**src/rtl/enybul_pkg.sv**
```systemverilog
// rtl/enybul_pkg.sv - shared direction codes, FSM encoding and park position for the enemy bullet
package enybul_pkg;

   typedef enum logic [1:0] {
      DIR_UP    = 2'b00,
      DIR_DOWN  = 2'b01,
      DIR_LEFT  = 2'b10,
      DIR_RIGHT = 2'b11
   } dir_t;

   typedef enum logic [1:0] {
      IDLE = 2'd0,
      FLY  = 2'd1,
      COOL = 2'd2
   } state_t;

   localparam logic [4:0] PARK_POS = 5'h1F;

endpackage

```
**src/rtl/enybul_if.sv**
```systemverilog
// rtl/enybul_if.sv - tank/game inputs and bullet outputs of the enemy-bullet controller
interface enybul_if;
   logic       enable;
   logic       step_tick;
   logic       fire_req;
   logic [4:0] enytank_xpos;
   logic [4:0] enytank_ypos;
   logic [1:0] enytank_dir;
   logic [4:0] mytank_xpos;
   logic [4:0] mytank_ypos;
   logic       reward_frozen;
   logic [4:0] enybul_x;
   logic [4:0] enybul_y;
   logic       enybul_state_feedback;
   logic [1:0] enybul_dir;
   logic       hit_mytank;

   modport master (
      output enable, step_tick, fire_req, enytank_xpos, enytank_ypos, enytank_dir,
             mytank_xpos, mytank_ypos, reward_frozen,
      input  enybul_x, enybul_y, enybul_state_feedback, enybul_dir, hit_mytank
   );

   modport slave (
      input  enable, step_tick, fire_req, enytank_xpos, enytank_ypos, enytank_dir,
             mytank_xpos, mytank_ypos, reward_frozen,
      output enybul_x, enybul_y, enybul_state_feedback, enybul_dir, hit_mytank
   );
endinterface

```
**src/rtl/enybul_step.sv**
```systemverilog
// rtl/enybul_step.sv - combinational one-cell grid step with off-grid detection
import enybul_pkg::*;

module enybul_step #(
   parameter int X_MAX = 24,
   parameter int Y_MAX = 12
) (
   input  logic [4:0] x,
   input  logic [4:0] y,
   input  dir_t       dir,
   output logic [4:0] nx,
   output logic [4:0] ny,
   output logic       off_grid
);

   // Edges are tested before the +/-1 so the result never wraps.
   always_comb begin
      nx       = x;
      ny       = y;
      off_grid = 1'b0;
      unique case (dir)
         DIR_UP:    if (y == 5'd0)         off_grid = 1'b1; else ny = y - 5'd1;
         DIR_DOWN:  if (y >= 5'(Y_MAX))    off_grid = 1'b1; else ny = y + 5'd1;
         DIR_LEFT:  if (x == 5'd0)         off_grid = 1'b1; else nx = x - 5'd1;
         DIR_RIGHT: if (x >= 5'(X_MAX))    off_grid = 1'b1; else nx = x + 5'd1;
         default:   off_grid = 1'b1;
      endcase
   end

endmodule

```
**src/rtl/enybul_app.sv**
```systemverilog
// rtl/enybul_app.sv - enemy-bullet controller: fire, fly, hit/edge retire, cool-down
// Optional ENYBUL_FREEZE_EN: reward_frozen holds the bullet still while in flight.
import enybul_pkg::*;

module enybul_app #(
   parameter int X_MAX      = 24,
   parameter int Y_MAX      = 12,
   parameter int COOL_TICKS = 2
) (
   input  logic   clk,
   input  logic   rst,
   enybul_if.slave bus
);

   localparam int CW = $clog2(COOL_TICKS + 1);

   state_t          state, next_state;
   logic [4:0]      x_q, y_q, x_d, y_d;
   dir_t            dir_q, dir_d;
   logic            hit_q, hit_d;
   logic [CW-1:0]   cnt_q, cnt_d;
   logic [4:0]      nx, ny;
   logic            off_grid;
   logic            match;
   logic            move_tick;
   logic            cool_done;

   enybul_step #(.X_MAX(X_MAX), .Y_MAX(Y_MAX)) u_step (
      .x        (x_q),
      .y        (y_q),
      .dir      (dir_q),
      .nx       (nx),
      .ny       (ny),
      .off_grid (off_grid)
   );

   assign match     = (x_q == bus.mytank_xpos) && (y_q == bus.mytank_ypos);
   assign cool_done = bus.step_tick && (cnt_q == CW'(COOL_TICKS - 1));

`ifdef ENYBUL_FREEZE_EN
   assign move_tick = bus.step_tick && !bus.reward_frozen;
`else
   logic unused_frozen;
   assign unused_frozen = bus.reward_frozen;
   assign move_tick     = bus.step_tick;
`endif

   always_ff @(posedge clk or posedge rst) begin
      if (rst) state <= IDLE;
      else     state <= next_state;
   end

   // Priority in flight: enable low, then hit, then off-grid, then move.
   always_comb begin
      next_state = state;
      if (!bus.enable) begin
         next_state = IDLE;
      end else begin
         unique case (state)
            IDLE:    if (bus.fire_req)             next_state = FLY;
            FLY:     if (match)                    next_state = COOL;
                     else if (move_tick && off_grid) next_state = COOL;
            COOL:    if (cool_done)                next_state = IDLE;
            default:                               next_state = IDLE;
         endcase
      end
   end

   always_comb begin
      x_d   = x_q;
      y_d   = y_q;
      dir_d = dir_q;
      hit_d = 1'b0;
      cnt_d = cnt_q;
      if (!bus.enable) begin
         x_d   = PARK_POS;
         y_d   = PARK_POS;
         dir_d = DIR_UP;
         cnt_d = '0;
      end else begin
         unique case (state)
            IDLE: begin
               cnt_d = '0;
               if (bus.fire_req) begin
                  x_d   = bus.enytank_xpos;
                  y_d   = bus.enytank_ypos;
                  dir_d = dir_t'(bus.enytank_dir);
               end
            end
            FLY: begin
               if (match) begin
                  hit_d = 1'b1;
                  x_d   = PARK_POS;
                  y_d   = PARK_POS;
                  cnt_d = '0;
               end else if (move_tick) begin
                  if (off_grid) begin
                     x_d   = PARK_POS;
                     y_d   = PARK_POS;
                     cnt_d = '0;
                  end else begin
                     x_d = nx;
                     y_d = ny;
                  end
               end
            end
            COOL: begin
               if (cool_done)          cnt_d = '0;
               else if (bus.step_tick) cnt_d = cnt_q + 1'b1;
            end
            default: begin
               x_d   = PARK_POS;
               y_d   = PARK_POS;
               cnt_d = '0;
            end
         endcase
      end
   end

   always_ff @(posedge clk or posedge rst) begin
      if (rst) begin
         x_q   <= PARK_POS;
         y_q   <= PARK_POS;
         dir_q <= DIR_UP;
         hit_q <= 1'b0;
         cnt_q <= '0;
      end else begin
         x_q   <= x_d;
         y_q   <= y_d;
         dir_q <= dir_d;
         hit_q <= hit_d;
         cnt_q <= cnt_d;
      end
   end

   assign bus.enybul_x              = x_q;
   assign bus.enybul_y              = y_q;
   assign bus.enybul_dir            = dir_q;
   assign bus.hit_mytank            = hit_q;
   assign bus.enybul_state_feedback = (state == FLY);

endmodule

```
**src/flat_wrapper.sv**
```systemverilog
// flat-port wrapper written by rule: the top's interface ports become plain ports
module enybul_app_flat 
#(
   parameter int X_MAX      = 24,
   parameter int Y_MAX      = 12,
   parameter int COOL_TICKS = 2
)
  (clk, rst, bus_enable, bus_step_tick, bus_fire_req, bus_enytank_xpos, bus_enytank_ypos, bus_enytank_dir, bus_mytank_xpos, bus_mytank_ypos, bus_reward_frozen, bus_enybul_x, bus_enybul_y, bus_enybul_state_feedback, bus_enybul_dir, bus_hit_mytank);
  enybul_if bus_i ();
  input  logic clk;
  input  logic rst;
  input wire logic [$bits(bus_i.enable)-1:0] bus_enable;
  input wire logic [$bits(bus_i.step_tick)-1:0] bus_step_tick;
  input wire logic [$bits(bus_i.fire_req)-1:0] bus_fire_req;
  input wire logic [$bits(bus_i.enytank_xpos)-1:0] bus_enytank_xpos;
  input wire logic [$bits(bus_i.enytank_ypos)-1:0] bus_enytank_ypos;
  input wire logic [$bits(bus_i.enytank_dir)-1:0] bus_enytank_dir;
  input wire logic [$bits(bus_i.mytank_xpos)-1:0] bus_mytank_xpos;
  input wire logic [$bits(bus_i.mytank_ypos)-1:0] bus_mytank_ypos;
  input wire logic [$bits(bus_i.reward_frozen)-1:0] bus_reward_frozen;
  output wire logic [$bits(bus_i.enybul_x)-1:0] bus_enybul_x;
  output wire logic [$bits(bus_i.enybul_y)-1:0] bus_enybul_y;
  output wire logic [$bits(bus_i.enybul_state_feedback)-1:0] bus_enybul_state_feedback;
  output wire logic [$bits(bus_i.enybul_dir)-1:0] bus_enybul_dir;
  output wire logic [$bits(bus_i.hit_mytank)-1:0] bus_hit_mytank;
  assign bus_i.enable = bus_enable;
  assign bus_i.step_tick = bus_step_tick;
  assign bus_i.fire_req = bus_fire_req;
  assign bus_i.enytank_xpos = bus_enytank_xpos;
  assign bus_i.enytank_ypos = bus_enytank_ypos;
  assign bus_i.enytank_dir = bus_enytank_dir;
  assign bus_i.mytank_xpos = bus_mytank_xpos;
  assign bus_i.mytank_ypos = bus_mytank_ypos;
  assign bus_i.reward_frozen = bus_reward_frozen;
  assign bus_enybul_x = bus_i.enybul_x;
  assign bus_enybul_y = bus_i.enybul_y;
  assign bus_enybul_state_feedback = bus_i.enybul_state_feedback;
  assign bus_enybul_dir = bus_i.enybul_dir;
  assign bus_hit_mytank = bus_i.hit_mytank;
  enybul_app #(.X_MAX(X_MAX), .Y_MAX(Y_MAX), .COOL_TICKS(COOL_TICKS)) u_core (.clk(clk), .rst(rst), .bus(bus_i));
endmodule
```
**config.mk**
```make
export PLATFORM = ihp-sg13g2
export DESIGN_NAME = enybul_app_flat
export DESIGN_NICKNAME = d
export VERILOG_FILES = /design/src/rtl/enybul_pkg.sv /design/src/rtl/enybul_if.sv /design/src/rtl/enybul_step.sv /design/src/rtl/enybul_app.sv /design/src/flat_wrapper.sv
export SDC_FILE = /design/constraint.sdc
export NUM_CORES = 1
export LEC_CHECK = 0
export BUFFER_PORTS_ARGS = -buffer_cell sg13g2_buf_4
export CORE_ASPECT_RATIO = 0.7
export CORE_MARGIN = 22
export CORE_UTILIZATION = 55
export DETAILED_ROUTE_END_ITERATION = 12
export PLACE_DENSITY = 0.8
export SKIP_CTS_REPAIR_TIMING = 1
export SKIP_LAST_GASP = 1
export SYNTH_ARGS = -nofsm -noshare
export SYNTH_HDL_FRONTEND = slang
export SYNTH_HIERARCHICAL = 1
export SYNTH_SLANG_ARGS = --single-unit
```
**constraint.sdc**
```tcl
create_clock -name clk -period 2.6 [get_ports clk]
set_input_delay 0.39 -clock clk [delete_from_list [all_inputs] [get_ports clk]]
set_output_delay 0.39 -clock clk [all_outputs]
set_load 0.02 [all_outputs]
```
==> impl_metrics.tcl, run 1 <==
set metrics [dict create \
    status "finished, final reports clean" \
    max_slew_margin_pct 87.6 \
    drt_iter0_markers 121 \
    power_frac_seq_pct 47.3 \
    root_buffer "buf_4" \
    clock_skew_ns 0.00480 \
    busiest_layer "Metal2" \
    grt_pass1_vias 1993 \
    arrival_ns 1.69 \
    r2r_slack_ns 0.98 \
    firstDrtPassIters 4 \
    critPathRequiredTime_ns 2.67 \
    use_metal2_pct 16.9 \
    hp-class "register to register" \
    final_common_cell "buf_4" \
    die_area_mm2 0.0141 \
    insertion_delay_ns 0.19 \
    wl_per_cell_um 23.8 \
    synthFlopType "dfrbpq_1" \
    initial_core_util_pct 56.9 \
    cts_sinks 17 \
    core-area_mm2 0.00537 \
    netSwitchingFraction_pct 30.9 \
    synth_seq_cells 17 \
    dpl.cell_count 282 \
    synth.avg_cell_area_um2 13.0 \
    max_freq_mhz 619 \
    syn-cell-area_mm2 0.00305 \
    layout_common_cells "45 x buf_4, 35 x nor3_1, 24 x a21oi_1" \
    hold_violations 0 \
    final_max_slew_viol_count 0 \
    cts.clk_slew.worst_paths_ns 0.04 \
    grt_start_max_net_pins 9 \
    rsz0062_at_grt "false" \
    nets 317 \
    powerDensity_mw_per_mm2 241 \
    internal_power_w 0.000615 \
    grt_first_pass_wirelength_um 11600 \
    core.rowCount 16 \
    postRouteAntennaNets 0 \
    tightestPinTransition_ns 0.310 \
    yosysWarnings 5 \
    track_usage_pct 7.01 \
    drv_fanout 0 \
    synth.net_count 263 \
    cts_buffer_depth 2 \
    fin_setup_tns_ns 0 \
    routabilityCongestion 0.508 \
    irDropWorstVdd_uv 3020 \
    cts_buffers 5 \
    numPortBuffers 40 \
    drive_above_1_share_pct 16.9 \
    syn_inst 235 \
    wirelength_um 6900 \
    diodes 0 \
    p_leak_nw 126 \
    seq_area_frac_synth_pct 27.3 \
    switchingPower_w 0.000275 \
    viasPerCell 6.56 \
    grt_util_metal4_pct 0 \
    end_kind "register" \
    drc 0 \
    drv_cap 0 \
    area_growth_pct 20.9 \
    multi_input_area_mm2 0.00195 \
    critPathMaxFanout 7 \
    nWellTaps 0 \
    grt_use_metal3_pct 11.8 \
    finalSetupViolCount 0 \
    cts_tree "done" \
    die-height_um 106 \
    pwr-share-comb_pct 37.1 \
    vias 1902 \
    fin_crit_ns 1.62 \
    n_fill_cell 280 \
    htreeDepth 2 \
    worstSetupPathType "register to register" \
    start_kind "register" \
    die_w_um 133 \
    antenna_found_initial 0 \
    ff_latch_area_um2 833 \
    fin_crit_sh_pct 62.2 \
    post_layout_nonfiller_instances 290 \
    grt_overflow 0 \
    io_pins 42 \
    synth_cell_types 33 \
    dpl.hpwl_um 5670 \
    clockPowerShare_pct 15.5 \
]
==> per-layer routing <==
metal / wire, um / share of wire (%) / vias up
Metal5: 0 / 0 / -
Metal4: 202 / 2.9 / 0
Metal3: 3340 / 48 / 53
Metal2: 3360 / 49 / 861
Metal1: - / - / 988
==> sequential cells by signal, summed over array words and instances, names as in the netlist <==
name and cells:
u_core/bus.enybul_dir 2, u_core/bus.enybul_x 5, u_core/bus.enybul_y 5, u_core/bus.hit_mytank 1
u_core/cnt_q 2, u_core/state 2
==> Yosys cell counts, drive strengths merged (7+ instances only) <==
| cell | n | area share, % |
|---|---|---|
| a21oi | 24 | 7.1 |
| xor2 | 9 | 4.3 |
| and2 | 7 | 2.1 |
| nor3 | 35 | 10 |
| nor4 | 13 | 5.0 |
| nand3 | 11 | 3.3 |
| nand4 | 7 | 2.5 |
| a221oi | 10 | 4.8 |
| buf | 16 | 6.5 |
| nor2 | 9 | 2.3 |
| nand2 | 13 | 3.2 |
| nand2b | 7 | 2.1 |
| dfrbpq | 17 | 27 |
| inv | 13 | 2.3 |
| nor2b | 9 | 2.8 |
==> power groups by stage <==
stage / logic (W) / registers (W) / clock network [W]
after CTS: 0.000330 / 0.000422 / 0.000142
after global routing: 0.000368 / 0.000424 / 0.000155
after global placement: 0.000324 / 0.000425 / 0
after detailed placement: 0.000328 / 0.000426 / 0
after floorplan: 0.000229 / 0.000418 / 0
final: 0.000331 / 0.000422 / 0.000138
==> layout make-up <==
cell class / instances / share of cell area (%)
clock buffer: 5 / 1.97
clock inverter: 3 / 0.442
inverter: 13 / 1.92
multi-input combinational: 189 / 52.9
sequential: 17 / 22.6
timing repair buffer: 63 / 20.2
==> final timing paths <==
check,end,start,depth (start not counted)
min in group asynchronous,u_core/bus.enybul_y[2],rst,2
worst max-delay path,u_core/cnt_q[1],u_core/bus.enybul_dir[0],8
worst min register to register,u_core/cnt_q[0],u_core/cnt_q[0],2
worst min-delay path,u_core/cnt_q[0],u_core/cnt_q[0],2
worst max register to register,u_core/cnt_q[1],u_core/bus.enybul_dir[0],8
max in group asynchronous,u_core/bus.enybul_x[1],rst,3
==> stage by stage <==
stage,hold WS [ns],cell area (um^2),power (W),utilization [%],worst slack [ns]
3_5_place_dp,0.331,3600,0.000754,67.1,0.997
2_1_floorplan,0.307,3050,0.000647,-,1.26
3_3_place_gp,0.325,3600,0.000749,67.1,0.988
4_1_cts,0.343,3690,0.000894,68.8,0.976
5_1_grt,0.365,3690,0.000947,68.8,0.793
6_report,0.339,3690,0.000891,68.8,0.984
==> critical path: stages (launching register included) <==
cell and delay, ns:
dfrbpq_1 0.22, buf_1 0.15, nor4_2 0.26, a21oi_1 0.12, a21oi_1 0.21, buf_1 0.20, nand2_1 0.12, and3_1 0.11
a21o_1 0.11
==> logic make-up after synthesis <==
logic type | after synthesis | synth area share [%]
and+or+nand+nor | 132 | 42.1
AOI/OAI and AO/OA | 43 | 14.9
buffers and inverters | 29 | 8.79
DFF | 17 | 27.3
xor gates and xnor gates | 11 | 5.23
muxes | 3 | 1.78
Note: power is estimated with default switching activity, not from simulation.
==> run 2, diff against run 1 <==
CORE_UTILIZATION = 51   (was 55)
PLACE_DENSITY = 0.78   (was 0.8)
clock period = 1.45 ns   (was 2.6 ns; I/O delays follow)
==> run 2 against run 1 <==
Register-to-register slack worse by 0.82 ns; non-clock buffer count rose by 11; hold slack lost 0.14 ns; clock skew decreased by 0.0032 ns; critical path depth is 1 higher; clock power up 78%; sequential share of layout area decreased by 0.73 points; total power increased by 82%; first-iteration DRC count increased by 43%; sequential power up 79%; final area grew 3.3%; sequential cell count is the same.
==> impl_metrics.tcl, run 2 (synthesis gave the netlist of run 1 again) <==
set metrics [dict create \
    grt_overflow 0 \
    worstSetupPathType "register to register" \
    grt_start_max_net_pins 9 \
    wirelength_um 6870 \
    drv_fanout 0 \
    drt-metal2-wl_um 3260 \
    firstDrtPassIters 4 \
    tightestPinTransition_ns 0.284 \
    fin_crit_sh_pct 89.0 \
    wl_per_cell_um 22.8 \
    max_slew_margin_pct 88.7 \
    worst_slack_ns 0.159 \
    p_total_w 0.00162 \
    die-height_um 109 \
    fin_setup_tns_ns 0 \
    cts_tree "done" \
    arrival_ns 1.33 \
    status "finished, final reports clean" \
    io_pins 42 \
    start_kind "register" \
    clock_skew_ns 0.00158 \
    vias 1940 \
    htreeDepth 2 \
    die_area_mm2 0.0148 \
    cts_buffer_depth 2 \
    grt_first_pass_wirelength_um 11800 \
    cts.clk_slew.worst_paths_ns 0.04 \
    final_max_slew_viol_count 0 \
    track_usage_pct 6.66 \
    max_freq_mhz 775 \
    cts_sinks 17 \
    root_buffer "buf_4" \
    layout_common_cells "45 x buf_4, 34 x nor3_1, 31 x buf_1" \
    n_fill_cell 304 \
    drc 0 \
    numPortBuffers 40 \
    min_to "u_core/bus.enybul_dir[1]" \
    fin_crit_ns 1.29 \
    end_kind "register" \
    viasPerCell 6.45 \
    core-area_mm2 0.00557 \
    final_common_cell "buf_4" \
    postRouteAntennaNets 0 \
    r2r_slack_ns 0.16 \
    drv_cap 0 \
    initial_core_util_pct 54.8 \
    drive_above_1_share_pct 17.9 \
    hp-class "input pin to register" \
    pre_cts_slack_ns 0.106 \
    irDropWorstVdd_uv 4330 \
    area_growth_pct 25.0 \
    dpl.hpwl_um 5790 \
    grt_pass1_vias 2008 \
    critPathRequiredTime_ns 1.49 \
    cts_buffers 5 \
    rsz0062_at_grt "false" \
    min_from "bus_enable" \
    nWellTaps 0 \
    insertion_delay_ns 0.18 \
    nets 328 \
    r2r_cells 9 \
    antenna_found_initial 0 \
    drt_iter0_markers 173 \
    reg2reg_from "u_core/bus.enybul_x[3]" \
    wl_metal3_um 3350 \
    r2r_end "u_core/bus.enybul_x[2]" \
    die_w_um 136 \
    diodes 0 \
    finalSetupViolCount 0 \
    powerDensity_mw_per_mm2 425 \
    core.rowCount 16 \
    wl_metal4_um 253 \
    routabilityCongestion 0.495 \
    hold_violations 0 \
    p_leak_nw 130 \
    hold_path_depth 2 \
    critPathMaxFanout 7 \
]
==> run 2: worst max-delay path: stages (launching register included) <==
cell	delay, ns
dfrbpq_1	0.22
inv_2	0.08
buf_1	0.11
nand2_1	0.10
and4_1	0.13
o21ai_1	0.09
nand3_1	0.13
nor3_1	0.14
nor4_1	0.07
a221oi_1	0.10
==> run 2: how the worst max path moves through the flow <==
stage / startpoint / endpoint / slack [ns] / cells past startpoint
after floorplan: u_core/bus.enybul_x[0] / u_core/bus.enybul_x[2] / 0.11 / 9
after global placement: u_core/bus.enybul_y[3] / u_core/cnt_q[1] / 0.14 / 8
after detailed placement: u_core/bus.enybul_y[3] / u_core/cnt_q[1] / 0.11 / 8
after CTS: u_core/bus.enybul_y[3] / u_core/cnt_q[1] / 0.09 / 8
after global routing: u_core/bus.enybul_y[3] / u_core/bus.enybul_x[4] / 0.003 / 9
final: u_core/bus.enybul_x[3] / u_core/bus.enybul_x[2] / 0.16 / 9
==> run 2: area by class of cell <==
cell class              count  area [um^2]  share of cell area [%]
multi-input cells         189         1960                    51.4
repair buffers             74          862                    22.6
flip-flops and latches     17          833                    21.8
clock buffers               5         72.6                    1.90
inverters                  13         72.6                    1.90
clock inverters             3         16.3                   0.428
==> run 2: where the power goes <==
part | total, W | internal (W) | switching (W)
sequential | 0.000754 | 0.000711 | 0.0000429
clock | 0.000246 | 0.000133 | 0.000113
combinational | 0.000622 | 0.000278 | 0.000344
total | 0.00162 | 0.00112 | 0.000500
==> run 2: routing by layer <==
layer	track usage, %	part of all wire [%]	vias up
Metal1	-	-	1004
Metal2	15.4	47	865
Metal3	11.6	49	68
Metal4	0	3.7	3
Metal5	0	0.22	-
==> run 2: through the flow <==
| step | cell area (um^2) | hold slack (ns) | std cells | utilization [%] |
|---|---|---|---|---|
| final | 3820 | 0.202 | 301 | 68.5 |
| after global routing | 3820 | 0.195 | 301 | 68.5 |
| after floorplan | 3050 | 0.304 | 235 | - |
| after CTS | 3800 | 0.198 | 301 | 68.3 |
| after global placement | 3720 | 0.329 | 293 | 66.7 |
| after detailed placement | 3720 | 0.342 | 293 | 66.7 |
==> run 3, diff against run 2 <==
CORE_MARGIN = unset   (was 22)
GPL_TIMING_DRIVEN = 0   (was unset)
==> run 3 against run 2 <==
Register-to-register slack lost 0.16 ns; largest power group unchanged; non-clock buffer count grew 10; clock-buffer cell count is the same; highest routed layer is now Metal4; utilization grew 5.4 points; total power grew 6.7%; clock power is essentially flat.
==> impl_metrics.tcl, run 3 (synthesis gave the netlist of run 1 again) <==
set metrics [dict create \
    critPathRequiredTime_ns 1.50 \
    hold_path_depth 2 \
    critPathMaxFanout 8 \
    grt_first_pass_wirelength_um 12200 \
    r2r_cells 12 \
    max_slew_margin_pct 88.4 \
    firstDrtPassIters 4 \
    antenna_found_initial 0 \
    wl_per_cell_um 25.8 \
    path_delay_family "buffers and inverters" \
    cts_buffer_depth 2 \
    p_leak_nw 122 \
    core.rowCount 16 \
    die-height_um 99.7 \
    drive_above_1_share_pct 28.3 \
    final_max_slew_viol_count 0 \
    numPortBuffers 40 \
    drv_fanout 0 \
    wirelength_um 8020 \
    fin_crit_ns 1.45 \
    final_common_cell "buf_4" \
    worst_hold_slack_ns 0.199 \
    htreeDepth 2 \
    nWellTaps 0 \
    cts_buffers 5 \
    diodes 0 \
    start_kind "register" \
    clock_skew_ns 0.00594 \
    initial_core_util_pct 54.8 \
    irDropWorstVdd_uv 2610 \
    cts_tree "done" \
    critPathMaxStageDelay_ns 0.20 \
    io_pins 42 \
    end_kind "register" \
    finalSetupViolCount 0 \
    dpl.hpwl_um 6460 \
    hp-class "input pin to register" \
    cp_slowest_cell "dfrbpq_2" \
    max_freq_mhz 691 \
    grt_start_max_net_pins 9 \
    insertion_delay_ns 0.19 \
    core-area_mm2 0.00557 \
    grt_overflow 0 \
    multi_input_area_mm2 0.00203 \
    grt_pass1_vias 1980 \
    crit_buf_inv 6 \
    drc 0 \
    routabilityCongestion 0.512 \
    die_w_um 127 \
    area_growth_pct 34.8 \
    postRouteAntennaNets 0 \
    cts_sinks 17 \
    status "finished, final reports clean" \
    cts.clk_slew.worst_paths_ns 0.04 \
    ff_latch_area_um2 838 \
    n_fill_cell 267 \
    final_util_pct 73.9 \
    drt_iter0_markers 160 \
    vias 2055 \
    arrival_ns 1.50 \
    path_depth 12 \
    rsz0062_at_grt "true" \
    drv_cap 0 \
    layout_common_cells "51 x buf_4, 31 x nor3_1, 22 x buf_1" \
    worstSetupPathType "register to register" \
    hold_violations 0 \
    die_area_mm2 0.0127 \
    fin_crit_sh_pct 99.8 \
    powerDensity_mw_per_mm2 421 \
    root_buffer "buf_4" \
    viasPerCell 6.61 \
    tightestPinTransition_ns 0.290 \
    path_cells "inv_4 > buf_16 > buf_8 > nor4_2 > buf_2 > a21oi_2 > a21oi_2 > buf_8 > buf_1 > nor3_2 > nor4_2 > a221oi_1" \
    track_usage_pct 8.54 \
    nets 338 \
]
## run 3: cell types whose count changed in the layout (fill, tap and decap cells not counted), moves of 3 or more
cell      before  now
buf_8          2    5
dfrbpq_1      17   14
dfrbpq_2       0    3
buf_1         31   22
buf_2          1   10
a21oi_2        0    3
buf_4         45   51
a21oi_1       24   21
nor3_1        34   31
nor3_2         1    4
## run 3: cell type report
| cell class | count | area share (%) |
|---|---|---|
| timing repair buffer | 68 | 21.0 |
| clock inverter | 3 | 0.397 |
| buffer | 16 | 5.24 |
| clock buffer | 5 | 1.76 |
| multi-input combinational | 189 | 49.3 |
| inverter | 13 | 1.90 |
| sequential | 17 | 20.4 |
## run 3: power breakdown
| part | internal, W | switching, W |
|---|---|---|
| Combinational | 0.000340 | 0.000385 |
| Sequential | 0.000714 | 0.0000430 |
| Clock | 0.000133 | 0.000116 |
## run 3: worst paths after layout
check                                       startpoint  slack (ns)                  endpoint
worst max register to register  u_core/bus.enybul_x[0]       0.003    u_core/bus.enybul_x[0]
max in group asynchronous                          rst        0.55     u_core/bus.hit_mytank
min in group asynchronous                          rst        0.28    u_core/bus.enybul_y[3]
worst max-delay path            u_core/bus.enybul_x[0]       0.003    u_core/bus.enybul_x[0]
worst min-delay path                        bus_enable        0.20  u_core/bus.enybul_dir[1]
worst min register to register         u_core/cnt_q[0]        0.34           u_core/cnt_q[0]
## run 3: per-stage QoR
step | setup WS (ns) | cell area (um^2) | total power [W] | cells | setup TNS (ns)
floorplan | 0.106 | 3050 | 0.00116 | 235 | 0
global placement | -0.137 | 3630 | 0.00136 | 275 | -1.14
CTS | -0.444 | 3880 | 0.00165 | 305 | -3.89
finish | 0.00330 | 4120 | 0.00173 | 311 | 0
detailed placement | -0.442 | 3790 | 0.00140 | 297 | -3.70
global route | -0.0734 | 4120 | 0.00182 | 311 | -0.334
## run 3: routing by layer
metal | wire length (um) | GRT usage [%]
Metal5 | 0 | 0
Metal3 | 3930 | 15.2
Metal4 | 398 | 0
Metal2 | 3700 | 19.4
